### config.mk
export PLATFORM = asap7
export DESIGN_NAME = retire_order
export DESIGN_NICKNAME = d
export VERILOG_FILES = /design/src/rtl/retire_order.sv
export SDC_FILE = /design/constraint.sdc
export NUM_CORES = 1
export LEC_CHECK = 0
export ABC_AREA = 1
export BUFFER_PORTS_ARGS = -buffer_cell BUFx3_ASAP7_75t_R
export CAP_MARGIN = 20
export CELL_PAD_IN_SITES_DETAIL_PLACEMENT = 2
export CELL_PAD_IN_SITES_GLOBAL_PLACEMENT = 2
export CORE_AREA = 1 1 28.1 55.2
export CORNER = TC
export DETAILED_ROUTE_END_ITERATION = 16
export DIE_AREA = 0 0 29.1 56.2
export GPL_ROUTABILITY_DRIVEN = 0
export GPL_TIMING_DRIVEN = 0
export PLACE_DENSITY_LB_ADDON = 0.08
export SETUP_SLACK_MARGIN = 20.0
export SLEW_MARGIN = 10
export SYNTH_ARGS = -nofsm -noshare
export SYNTH_HDL_FRONTEND = slang
export SYNTH_SLANG_ARGS = --single-unit
### constraint.sdc
# times in ps, capacitances in fF
create_clock -name clk -period 799 [get_ports clk]
set_clock_uncertainty 20 [all_clocks]
set_input_delay 119.85 -clock clk [delete_from_list [all_inputs] [get_ports clk]]
set_output_delay 119.85 -clock clk [all_outputs]
set_load 0.5 [all_outputs]
### src/rtl/retire_order.sv
// In-order retire sequencer: restores program order of each dual-issue pair using the
// steering tag, drops NOP bubbles, and queues survivors in a FIFO drained up to two per cycle.
module retire_order #(
  parameter int DEPTH      = 8,
  parameter int DATA_WIDTH = 32,
  parameter int INST_WIDTH = 32,
  parameter logic [INST_WIDTH-1:0] NOP_INSTRUCTION = INST_WIDTH'(32'h0000_0013)
) (
  input  logic                    clk,
  input  logic                    reset,
  input  logic                    in_valid,
  output logic                    in_ready,
  input  logic                    first,
  input  logic [INST_WIDTH-1:0]   inst0_in,
  input  logic [INST_WIDTH-1:0]   inst1_in,
  input  logic [DATA_WIDTH-1:0]   data0_in,
  input  logic [DATA_WIDTH-1:0]   data1_in,
  output logic                    out0_valid,
  output logic                    out1_valid,
  output logic [INST_WIDTH-1:0]   out0_inst,
  output logic [INST_WIDTH-1:0]   out1_inst,
  output logic [DATA_WIDTH-1:0]   out0_data,
  output logic [DATA_WIDTH-1:0]   out1_data,
  input  logic [1:0]              out_take,
  output logic [31:0]             retire_count,
  output logic                    overflow,
  output logic [$clog2(DEPTH):0]  debug_count
);

  localparam int PW = $clog2(DEPTH);
  localparam logic [PW:0] DEPTH_C = (PW+1)'(DEPTH);

  logic [INST_WIDTH-1:0] inst_mem [DEPTH];
  logic [DATA_WIDTH-1:0] data_mem [DEPTH];

  logic [PW-1:0] rd_ptr, wr_ptr, rd_ptr1, young_ptr;
  logic [PW:0]   count, count_next;

  logic [INST_WIDTH-1:0] older_inst, younger_inst;
  logic [DATA_WIDTH-1:0] older_data, younger_data;
  logic                  accept, wr_old, wr_young;
  logic [1:0]            n_writes, take_req, eff_take;

  // Handshake: a pair transfers on a rising edge where in_valid & in_ready; in_ready
  // depends only on registered occupancy, so upstream may hold or replay a refused pair.
  assign in_ready = (DEPTH_C - count) >= (PW+1)'(2);
  assign accept   = in_valid & in_ready;

  assign older_inst   = first ? inst1_in : inst0_in;
  assign older_data   = first ? data1_in : data0_in;
  assign younger_inst = first ? inst0_in : inst1_in;
  assign younger_data = first ? data0_in : data1_in;

  assign wr_old    = accept && (older_inst != NOP_INSTRUCTION);
  assign wr_young  = accept && (younger_inst != NOP_INSTRUCTION);
  assign n_writes  = {1'b0, wr_old} + {1'b0, wr_young};
  // A lone surviving younger entry collapses into wr_ptr.
  assign young_ptr = wr_ptr + PW'(wr_old);

  always_comb begin
    take_req = (out_take == 2'd3) ? 2'd2 : out_take;
    eff_take = take_req;
    if ((PW+1)'(take_req) > count) eff_take = count[1:0];
  end

  assign count_next = count + (PW+1)'(n_writes) - (PW+1)'(eff_take);

  always_ff @(posedge clk or negedge reset) begin
    if (!reset) begin
      rd_ptr       <= '0;
      wr_ptr       <= '0;
      count        <= '0;
      retire_count <= '0;
      overflow     <= 1'b0;
    end else begin
      rd_ptr       <= rd_ptr + PW'(eff_take);
      wr_ptr       <= wr_ptr + PW'(n_writes);
      count        <= count_next;
      retire_count <= retire_count + 32'(eff_take);
      overflow     <= overflow | (in_valid & ~in_ready);
    end
  end

  // Storage carries no reset; validity is tracked entirely by count.
  always_ff @(posedge clk) begin
    if (wr_old) begin
      inst_mem[wr_ptr] <= older_inst;
      data_mem[wr_ptr] <= older_data;
    end
    if (wr_young) begin
      inst_mem[young_ptr] <= younger_inst;
      data_mem[young_ptr] <= younger_data;
    end
  end

  assign rd_ptr1     = rd_ptr + PW'(1);
  assign out0_valid  = count >= (PW+1)'(1);
  assign out1_valid  = count >= (PW+1)'(2);
  assign out0_inst   = out0_valid ? inst_mem[rd_ptr]  : NOP_INSTRUCTION;
  assign out1_inst   = out1_valid ? inst_mem[rd_ptr1] : NOP_INSTRUCTION;
  assign out0_data   = out0_valid ? data_mem[rd_ptr]  : '0;
  assign out1_data   = out1_valid ? data_mem[rd_ptr1] : '0;
  assign debug_count = count;

endmodule

==> results.py, run 1 <==
metrics = {
    "die": {
        "coreArea_um2": 1460,
        "rows": 200,
        "start_util_pct": 42.7,
        "chipHeight_um": 56.2,
        "die_x_um": 29.1,
        "io_pins": 302,
        "die-area_um2": 1640,
    },
    "drt": {
        "wl_um": 28000,
        "routedWlPerCell_um": 4.40,
        "drtIter0Drc": 1083,
        "firstDrtPassIters": 5,
        "ant_nets": 0,
        "routed_via_density": 8.58,
        "remaining_drc_errors": 0,
        "via_count": 54560,
    },
    "yosys": {
        "synth_warnings": 1,
        "synth_cell_types": 33,
        "ys.flop_type": "DFFHQNx1",
        "synth_top_area_share_pct": 23.9,
        "yosysMostFrequentCell": "NAND2x1",
        "synth_compound_area_share_pct": 28.4,
        "synthSimpleGateAreaFrac_pct": 32.4,
        "syn-cell-area_um2": 624,
        "synth_xor_area_share_pct": 1.16,
        "postSynthAreaPerCell_um2": 0.114,
        "synth_comb_area_leader": "simple AND/OR/NAND/NOR gates",
        "synthArstFlopShare_pct": 7.75,
        "synthTopCellsByCount": "NAND2x1, INVx1, DFFHQNx1",
        "synth_fa_ha_area_share_pct": 0.164,
        "synth_top_area_cell": "DFFHQNx1",
        "yosys-top-cells-area": "DFFHQNx1, NAND2x1, OAI21x1",
        "synth_seq_cells": 555,
        "yosysSeqAreaShare_pct": 26.6,
        "synthCells": 5460,
    },
    "sta": {
        "fin_crit_ps": 692,
        "slew_viol_final": 0,
        "setup_viol": 0,
        "fin_crit_sh_pct": 86.6,
        "setup_tns_ps": 0,
        "fmax_mhz": 1450,
        "worst_slew_pin_slew_ps": 166,
        "slew_headroom_pct": 48.1,
        "finalHoldViolCount": 0,
        "worst_slack_ps": 107,
        "rsz0062_at_grt": "no",
        "hold_ws_ps": 13.1,
    },
    "cts": {
        "htreeDepth": 1,
        "tritoncts": "done",
        "clk_pin_slew_ps": 18,
        "numClockSinks": 555,
        "root_buffer": "BUFx16f",
        "cts_hold_buffers": 0,
        "clk_latency_ps": 96,
        "post_cts_resized": 0,
        "cts_buffer_depth": 3,
        "post-cts-setup-buffer-count": 0,
        "numCtsBuffers": 30,
    },
    "power_and_ir_drop": {
        "p_per_area_nw_per_um2": 11400,
        "pwr-share-seq_pct": 21.7,
        "p_switching_mw": 3.74,
        "pwr-share-clk_pct": 10.2,
        "total_power_mw": 7.79,
        "p_comb_share_pct": 68.2,
        "peakVddDrop_mv": 4.05,
        "p_sw_share_pct": 48.0,
        "p_int_mw": 4.05,
        "p_leak_nw": 557,
    },
    "finish": {
        "num-nets-final": 5974,
        "drive_gt1_share_pct": 23.7,
        "area_delta_synth_final_pct": 9.63,
        "fin_area_um2": 684,
        "n_antenna_cell": 0,
        "filler_cell_count": 10201,
    },
    "global_route": {
        "grt-ovfl-total": 0,
        "grt_pass1_vias": 49467,
        "grt_pass1_wl_um": 36800,
        "grt_max_degree": 44,
        "grt_util_all_layers_pct": 19.7,
    },
    "critical_path": {
        "crit_fanout": 10,
        "critPathCaptureType": "flip-flop",
        "cp-start-kind": "input port",
        "arrival_ps": 750,
        "crit_required_ps": 857,
        "crit_type": "input port to flip-flop",
    },
    "placement": {
        "pre_cts_slack_ps": 26.5,
        "detailed_place_hpwl_um": 21100,
        "dpl_cell_area_um2": 666,
        "port-buffer-count": 301,
    },
    "worst_hold_path": {
        "hp-class": "input port to asynchronous set/reset pin",
    },
    "run_status": {
        "status": "completed",
    },
    "job": {
        "max-cap-violations": 0,
    },
}
==> per-stage QoR <==
stage          std cells  utilization, %
2_1_floorplan       5502               -
3_3_place_gp        6304            45.6
3_5_place_dp        6304            45.6
4_1_cts             6359            46.8
5_1_grt             6359            46.8
6_report            6359            46.8
==> worst paths after layout <==
check / startpoint / cells after the start / slack, ps / endpoint
min: reset / 1 / 13 / debug_count[3]
max reg2reg: debug_count[2] / 13 / 181 / data_mem[3][8]
min in group clk: in_valid / 3 / 21 / overflow
max: first / 16 / 107 / inst_mem[3][8]
min reg2reg: data_mem[2][22] / 1 / 31 / data_mem[2][22]
max in group asynchronous: reset / 1 / 692 / retire_count[30]
==> metal layers <==
| layer | wire, µm | part of all wire [%] | track usage (%) | up-vias |
|---|---|---|---|---|
| M2 | 8390 | 30 | 35.0 | 31727 |
| M3 | 15700 | 56 | 48.1 | 3705 |
| M7 | 33 | 0.12 | 0.232 | - |
| M5 | 1560 | 5.6 | 7.02 | 18 |
| M6 | 16 | 0.057 | 0.0711 | 10 |
| M1 | - | - | - | 18383 |
| M4 | 2240 | 8.0 | 3.73 | 717 |
==> power by group through the flow <==
stage                     sequential, mW  combinational, mW  clock, mW
after floorplan                     1.70               3.68          0
after global placement              1.72               5.15          0
after detailed placement            1.72               5.19          0
after CTS                           1.69               5.21      0.787
after global routing                1.70               5.40      0.809
final                               1.69               5.31      0.793
==> state kept, by name, summed over array words and instances (netlist names) <==
| register | flops |
|---|---|
| data_mem | 256 |
| debug_count | 4 |
| inst_mem | 256 |
| overflow | 1 |
| rd_ptr | 3 |
| retire_count | 32 |
| wr_ptr | 3 |
==> final cells by class <==
cell class / instances / area [µm²] / share of cell area, %
timing repair buffer: 301 / 26.3 / 3.85
sequential: 555 / 166 / 24.2
tie: 43 / 1.88 / 0.275
tap: 501 / 14.6 / 2.14
multi-input combinational: 3647 / 387 / 56.6
clock inverter: 10 / 1.12 / 0.164
inverter: 787 / 34.5 / 5.04
clock buffer: 45 / 16.1 / 2.36
buffer: 470 / 36.4 / 5.32
==> logic make-up (layout without fill, tap and decap cells) <==
| kind of cell | count (synthesis) | in the layout |
|---|---|---|
| and+or+nand+nor | 2085 | 2085 |
| AOI/OAI and AO/OA | 1512 | 1512 |
| buffers and inverters | 1257 | 1613 |
| DFF | 555 | 555 |
| xor gates and xnor gates | 45 | 45 |
| adders and majority gates | 5 | 5 |
| other | 1 | 43 |
==> worst max-delay path, stage by stage <==
cell and delay (ps):
BUFx3 16, BUFx6f 24, BUFx2 42, BUFx2 56
NAND2x1 30, OAI21x1 43, AND4x1 39, NAND2x1 25
NOR3x1 23, AOI21x1 51, FAx1 59, NOR2x1 24
BUFx2 54, BUFx2 67, OAI21x1 25, OAI21x1 16
==> cell usage in the layout, fill, tap and decap left out, types with 43 or more instances in the layout <==
| cell | n |
|---|---|
| AND2x2 | 164 |
| AO21x1 | 222 |
| AO221x1 | 146 |
| AO22x1 | 258 |
| AOI21x1 | 73 |
| AOI22x1 | 129 |
| BUFx2 | 386 |
| BUFx3 | 366 |
| DFFASRHQNx1 | 43 |
| DFFHQNx1 | 512 |
| INVx1 | 785 |
| NAND2x1 | 1267 |
| NAND3x1 | 129 |
| NOR2x1 | 332 |
| NOR3x1 | 129 |
| OA21x2 | 344 |
| OAI21x1 | 332 |
| TIEHIx1 | 43 |
| XOR2x2 | 43 |
Note: power is estimated with default switching activity, not from simulation.
==> run 2: changes to the inputs <==
--- a/config.mk
+++ b/config.mk
@@ -6,17 +6,18 @@
 export NUM_CORES = 1
 export LEC_CHECK = 0
 export ABC_AREA = 1
-export BUFFER_PORTS_ARGS = -buffer_cell BUFx3_ASAP7_75t_R
 export CAP_MARGIN = 20
 export CELL_PAD_IN_SITES_DETAIL_PLACEMENT = 2
 export CELL_PAD_IN_SITES_GLOBAL_PLACEMENT = 2
-export CORE_AREA = 1 1 28.1 55.2
+export CORE_AREA = 1 1 28.7 56.5
 export CORNER = TC
 export DETAILED_ROUTE_END_ITERATION = 16
-export DIE_AREA = 0 0 29.1 56.2
+export DIE_AREA = 0 0 29.7 57.5
+export DONT_BUFFER_PORTS = 1
 export GPL_ROUTABILITY_DRIVEN = 0
 export GPL_TIMING_DRIVEN = 0
 export PLACE_DENSITY_LB_ADDON = 0.08
+export REMOVE_ABC_BUFFERS = 1
 export SETUP_SLACK_MARGIN = 20.0
 export SLEW_MARGIN = 10
 export SYNTH_ARGS = -nofsm -noshare
==> constraint.sdc (replaced) <==
# times in ps, capacitances in fF
create_clock -name clk -period 792 [get_ports clk]
set_clock_uncertainty 20 [all_clocks]
set_input_delay 118.8 -clock clk [delete_from_list [all_inputs] [get_ports clk]]
set_output_delay 118.8 -clock clk [all_outputs]
set_load 0.5 [all_outputs]
==> run 2 against run 1 <==
  * The flow now finishes with violations (negative setup slack)
  * Sequential share of layout area is 0.62 points lower
  * Register-to-register slack lost 150 ps
  * Utilization is 0.94 points lower
  * Highest routed layer unchanged
==> results.py, run 2 (same netlist as run 1, synthesis figures left out) <==
metrics = {
    "finish": {
        "num-nets-final": 5649,
        "area_delta_synth_final_pct": 12.5,
        "n_antenna_cell": 0,
        "final_common_cell": "NAND2x1",
        "fin_area_um2": 702,
        "final_cell_mix": "NAND2x1, INVx1, DFFHQNx1",
        "drive_gt1_share_pct": 20.5,
        "top_regs": "data_mem (256), inst_mem (256), retire_count (32)",
    },
    "critical_path": {
        "startpoint": "first",
        "slowest_stage": "BUFx8",
        "critPathMaxStageDelay_ps": 38,
        "reg2reg_from": "debug_count[0]",
        "path_common_cell": "BUFx16f",
        "crit_fanout": 60,
        "critPathCaptureType": "flip-flop",
        "arrival_ps": 878,
        "crit_required_ps": 849,
        "crit_type": "input port to flip-flop",
        "cp-start-kind": "input port",
    },
    "cts": {
        "clk_latency_ps": 97,
        "numCtsBuffers": 31,
        "tritoncts": "done",
        "clk_pin_slew_ps": 17,
        "htreeDepth": 1,
        "cts_buffer_depth": 3,
        "numClockSinks": 555,
        "root_buffer": "BUFx16f",
    },
    "power_and_ir_drop": {
        "pwr-share-seq_pct": 22.2,
        "p_sw_share_pct": 44.1,
        "pwr-share-clk_pct": 10.1,
        "peakVddDrop_mv": 4.53,
        "p_comb_share_pct": 67.7,
        "p_switching_mw": 3.41,
        "p_per_area_nw_per_um2": 11000,
        "p_int_mw": 4.32,
        "p_leak_nw": 635,
    },
    "die": {
        "rows": 205,
        "chipHeight_um": 57.5,
        "coreArea_um2": 1530,
        "die-area_um2": 1710,
        "start_util_pct": 40.7,
        "io_pins": 302,
        "die_x_um": 29.7,
    },
    "job": {
        "max-cap-violations": 0,
    },
    "drt": {
        "m4WireLength_um": 2040,
        "drtIter0Drc": 878,
        "firstDrtPassIters": 6,
        "wl_um": 22200,
        "m2_length_um": 8210,
        "wl_m3_um": 11500,
        "ant_nets": 0,
        "routed_via_density": 8.37,
        "remaining_drc_errors": 0,
        "routedWlPerCell_um": 3.68,
        "via_count": 50626,
    },
    "sta": {
        "setup_tns_ps": -1270,
        "setup_viol": 104,
        "slew_headroom_pct": 14.6,
        "finalHoldViolCount": 0,
        "worst_slack_ps": -29.5,
        "slew_viol_final": 0,
        "hold_ws_ps": 20.5,
        "fmax_mhz": 1220,
        "fin_crit_sh_pct": 104,
        "worst_slew_pin_slew_ps": 273,
        "fin_crit_ps": 822,
        "rsz0062_at_grt": "yes",
    },
    "global_route": {
        "grt-ovfl-total": 0,
        "grt_util_all_layers_pct": 14.9,
        "grt_pass1_vias": 45748,
        "grt_max_degree": 101,
        "grt_pass1_wl_um": 30500,
    },
    "placement": {
        "port-buffer-count": 0,
        "detailed_place_hpwl_um": 16200,
        "dpl_cell_area_um2": 667,
    },
    "run_status": {
        "failed_checks": "negative setup slack",
        "status": "finished with violations",
    },
    "worst_hold_path": {
        "min_from": "in_valid",
        "hp-class": "input port to flip-flop",
    },
}
==> run 2: metal layers <==
| layer | global-route usage (%) | share of wire (%) | vias up |
|---|---|---|---|
| M1 | - | - | 17735 |
| M2 | 32.4 | 37 | 29778 |
| M3 | 33.2 | 52 | 2773 |
| M4 | 3.89 | 9.2 | 334 |
| M5 | 2.06 | 2.0 | 3 |
| M6 | 0 | 0 | 3 |
| M7 | 0 | 0.0045 | - |
==> run 2: worst paths after layout <==
kind	slack [ps]	endpoint	depth (start not counted)
max in group asynchronous	660	wr_ptr[0]	1
worst max register to register	31	inst_mem[3][16]	23
worst min register to register	32	data_mem[2][13]	1
min in group asynchronous	36	retire_count[31]	1
worst max-delay path	-30	inst_mem[3][16]	25
worst min-delay path	21	overflow	3
==> run 2: metrics by stage <==
step	util (%)	cells	power, mW	setup slack [ps]
global route	45.9	6048	7.98	-3.25
detailed placement	43.6	5861	6.84	-268
CTS	45.1	5955	7.66	20.8
global placement	39.5	5545	6.14	-2382
floorplan	-	5032	5.42	-1148
finish	45.9	6048	7.73	-29.5
==> run 2: worst max-delay path: cells and delay by family <==
family                    cells  cell delay, ps
xor gates and xnor gates      1              27
buffers and inverters        14             367
AOI/OAI and AO/OA             4              71
and+or+nand+nor               6             140
==> run 2: layout make-up <==
cell class / count / area (µm²)
Sequential cell: 555 / 166
Tap cell: 513 / 15.0
Clock buffer: 52 / 16.3
Clock inverter: 6 / 0.860
Inverter: 787 / 35.8
Fill cell: 9881 / 829
Tie cell: 43 / 1.88
Timing Repair Buffer: 444 / 76.0
Timing Repair inverter: 1 / 0.117
Multi-Input combinational cell: 3647 / 390
==> run 2: what timing repair did <==
item	4_1_cts	5_1_grt
setup buffers	32	83
hold buffers	2	0
hold endpoints to repair	44	0
endpoints found under the setup margin	509	435
gates cloned	2	9
resized for setup	56	37
pin swaps	31	14
==> run 2: power groups by stage <==
stage / Sequential [mW] / Combinational (mW) / Clock (mW)
floorplan: 1.74 / 3.69 / 0
global placement: 1.76 / 4.38 / 0
detailed placement: 1.75 / 5.08 / 0
CTS: 1.72 / 5.15 / 0.790
global route: 1.73 / 5.44 / 0.814
finish: 1.71 / 5.23 / 0.784
==> run 3: changes to the inputs <==
--- a/config.mk
+++ b/config.mk
@@ -7,12 +7,10 @@
 export LEC_CHECK = 0
 export ABC_AREA = 1
 export CAP_MARGIN = 20
-export CELL_PAD_IN_SITES_DETAIL_PLACEMENT = 2
-export CELL_PAD_IN_SITES_GLOBAL_PLACEMENT = 2
-export CORE_AREA = 1 1 28.7 56.5
+export CORE_AREA = 1 1 26.1 51.3
 export CORNER = TC
 export DETAILED_ROUTE_END_ITERATION = 16
-export DIE_AREA = 0 0 29.7 57.5
+export DIE_AREA = 0 0 27.1 52.3
 export DONT_BUFFER_PORTS = 1
 export GPL_ROUTABILITY_DRIVEN = 0
 export GPL_TIMING_DRIVEN = 0
==> run 3 against run 2 <==
  * The run now ends clean
  * Clock-buffer cell count is 10 lower
  * Critical path depth is 2 lower
  * Final cell count is 3.2% lower
  * Sequential cell count stayed put
  * Highest routed layer unchanged
==> results.py, run 3 (same netlist as run 1, synthesis figures left out) <==
metrics = {
    "run_status": {
        "status": "completed",
    },
    "finish": {
        "top_regs": "data_mem (256), inst_mem (256), retire_count (32)",
        "final_common_cell": "NAND2x1",
        "n_antenna_cell": 0,
        "final_cell_mix": "NAND2x1, INVx1, DFFHQNx1",
        "instances_no_fill": 5856,
        "num-nets-final": 5600,
        "drive_gt1_share_pct": 19.5,
        "fin_util_pct": 54.8,
        "area_delta_synth_final_pct": 10.6,
        "fin_area_um2": 690,
    },
    "critical_path": {
        "critPathMaxStageDelay_ps": 40,
        "slowest_stage": "NOR2x2",
        "path_common_cell": "BUFx16f",
        "crit_chain": "BUFx24 -> BUFx24 -> NOR2x2 -> OAI22x1 -> NOR2x1 -> NAND2x1 -> NOR2x1 -> AOI21x1 -> XOR2x2 -> NAND2x2 -> BUFx12f -> BUFx16f -> BUFx16f -> BUFx16f -> BUFx12f -> CKINVDCx10 -> BUFx24 -> BUFx3 -> BUFx3 -> AO21x2 -> BUFx6f -> BUFx16f -> OAI21x1",
        "crit_fanout": 39,
        "arrival_ps": 811,
        "cp-start-kind": "input port",
        "crit_required_ps": 845,
        "cpLargestDelayFamily": "buffers and inverters",
        "critPathBufInv": 13,
        "crit_type": "input port to flip-flop",
        "critPathCaptureType": "flip-flop",
    },
    "worst_hold_path": {
        "hp-class": "flip-flop to flip-flop",
    },
    "sta": {
        "rsz0062_at_grt": "no",
        "setup_tns_ps": 0,
        "worst_slew_pin_slew_ps": 230,
        "fin_crit_ps": 758,
        "worst_slack_ps": 34.1,
        "fin_crit_sh_pct": 95.7,
        "setup_viol": 0,
        "hold_ws_ps": 31.1,
        "fmax_mhz": 1320,
        "slew_viol_final": 0,
        "finalHoldViolCount": 0,
        "slew_headroom_pct": 28.1,
    },
    "placement": {
        "detailed_place_hpwl_um": 13900,
        "pre_cts_slack_ps": -237,
        "dpl_cell_area_um2": 659,
        "port-buffer-count": 0,
        "place_inst": 5704,
    },
    "drt": {
        "wl_um": 19200,
        "remaining_drc_errors": 0,
        "firstDrtPassIters": 5,
        "via_count": 48625,
        "routedWlPerCell_um": 3.28,
        "drtIter0Drc": 990,
        "ant_nets": 0,
        "routed_via_density": 8.30,
    },
    "die": {
        "die_x_um": 27.1,
        "chipHeight_um": 52.3,
        "io_pins": 302,
        "coreArea_um2": 1260,
        "die-area_um2": 1420,
        "rows": 186,
        "start_util_pct": 49.6,
    },
    "cts": {
        "tritoncts": "done",
        "clk_latency_ps": 95,
        "numClockSinks": 555,
        "cts_buffer_depth": 3,
        "htreeDepth": 1,
        "numCtsBuffers": 30,
        "root_buffer": "BUFx16f",
        "clk_pin_slew_ps": 24,
    },
    "global_route": {
        "grt_pass1_wl_um": 26700,
        "grt_util_all_layers_pct": 15.5,
        "grt_pass1_vias": 41759,
        "grt-ovfl-total": 0,
        "grt_max_degree": 126,
    },
    "power_and_ir_drop": {
        "p_per_area_nw_per_um2": 11000,
        "p_leak_nw": 623,
        "total_power_mw": 7.57,
        "peakVddDrop_mv": 4.06,
    },
    "job": {
        "max-cap-violations": 0,
    },
}
[run 3: path summary, 6_finish.rpt]
kind / from / end / slack, ps / cells past startpoint
max in group asynchronous: reset / wr_ptr[0] / 663 / 1
min in group asynchronous: reset / retire_count[31] / 45 / 1
hold reg to reg: data_mem[2][7] / data_mem[2][7] / 31 / 1
setup / recovery: first / data_mem[2][29] / 34 / 23
hold / removal: data_mem[2][7] / data_mem[2][7] / 31 / 1
setup reg to reg: debug_count[2] / data_mem[2][29] / 91 / 21
[run 3: layer usage]
| layer | up-vias | wire (µm) | global-route usage (%) | part of all wire [%] |
|---|---|---|---|---|
| M5 | 8 | 461 | 2.55 | 2.4 |
| M6 | 2 | 1 | 0 | 0.0052 |
| M2 | 27164 | 6780 | 35.3 | 35 |
| M7 | - | 3 | 0 | 0.016 |
| M1 | 17635 | - | - | - |
| M3 | 3498 | 9480 | 32.5 | 49 |
| M4 | 318 | 2450 | 4.95 | 13 |
[run 3: report_power, final]
| group | total (mW) | switching, mW | internal, mW |
|---|---|---|---|
| sequential | 1.71 | 0.145 | 1.56 |
| combinational | 5.09 | 2.83 | 2.26 |
| clock | 0.776 | 0.329 | 0.447 |
| total | 7.57 | 3.30 | 4.27 |
[run 3: timing repair]
action / CTS / global route
hold endpoints to repair: 44 / 0
gates resized for setup: 42 / 27
hold buffers: 2 / 0
pin swaps: 26 / 23
endpoints found under the setup margin: 400 / 371
setup buffers: 12 / 76
cloned: 0 / 5
[run 3: area by class of cell]
cell class	instances	area, µm²
tie	43	1.88
sequential	555	166
fill	6622	569
clock buffer	42	15.5
timing repair buffer	397	69.8
multi-input combinational	3647	390
clock inverter	13	1.11
tap	372	10.8
inverter	787	35.4
[run 3: worst reg2reg max path: stages (launching register included)]
cell         delay (ps)
DFFASRHQNx1          75
INVx1                34
AND4x1               39
NOR2x1               24
AND2x2               34
INVx1                19
AOI21x1              16
XOR2x2               34
NAND2x2              17
BUFx12f              21
BUFx16f              21
BUFx16f              36
BUFx16f              22
BUFx12f              30
CKINVDCx10           16
BUFx24               40
BUFx3                34
BUFx3                24
AO21x2               38
BUFx6f               28
BUFx16f              27
OAI21x1              37
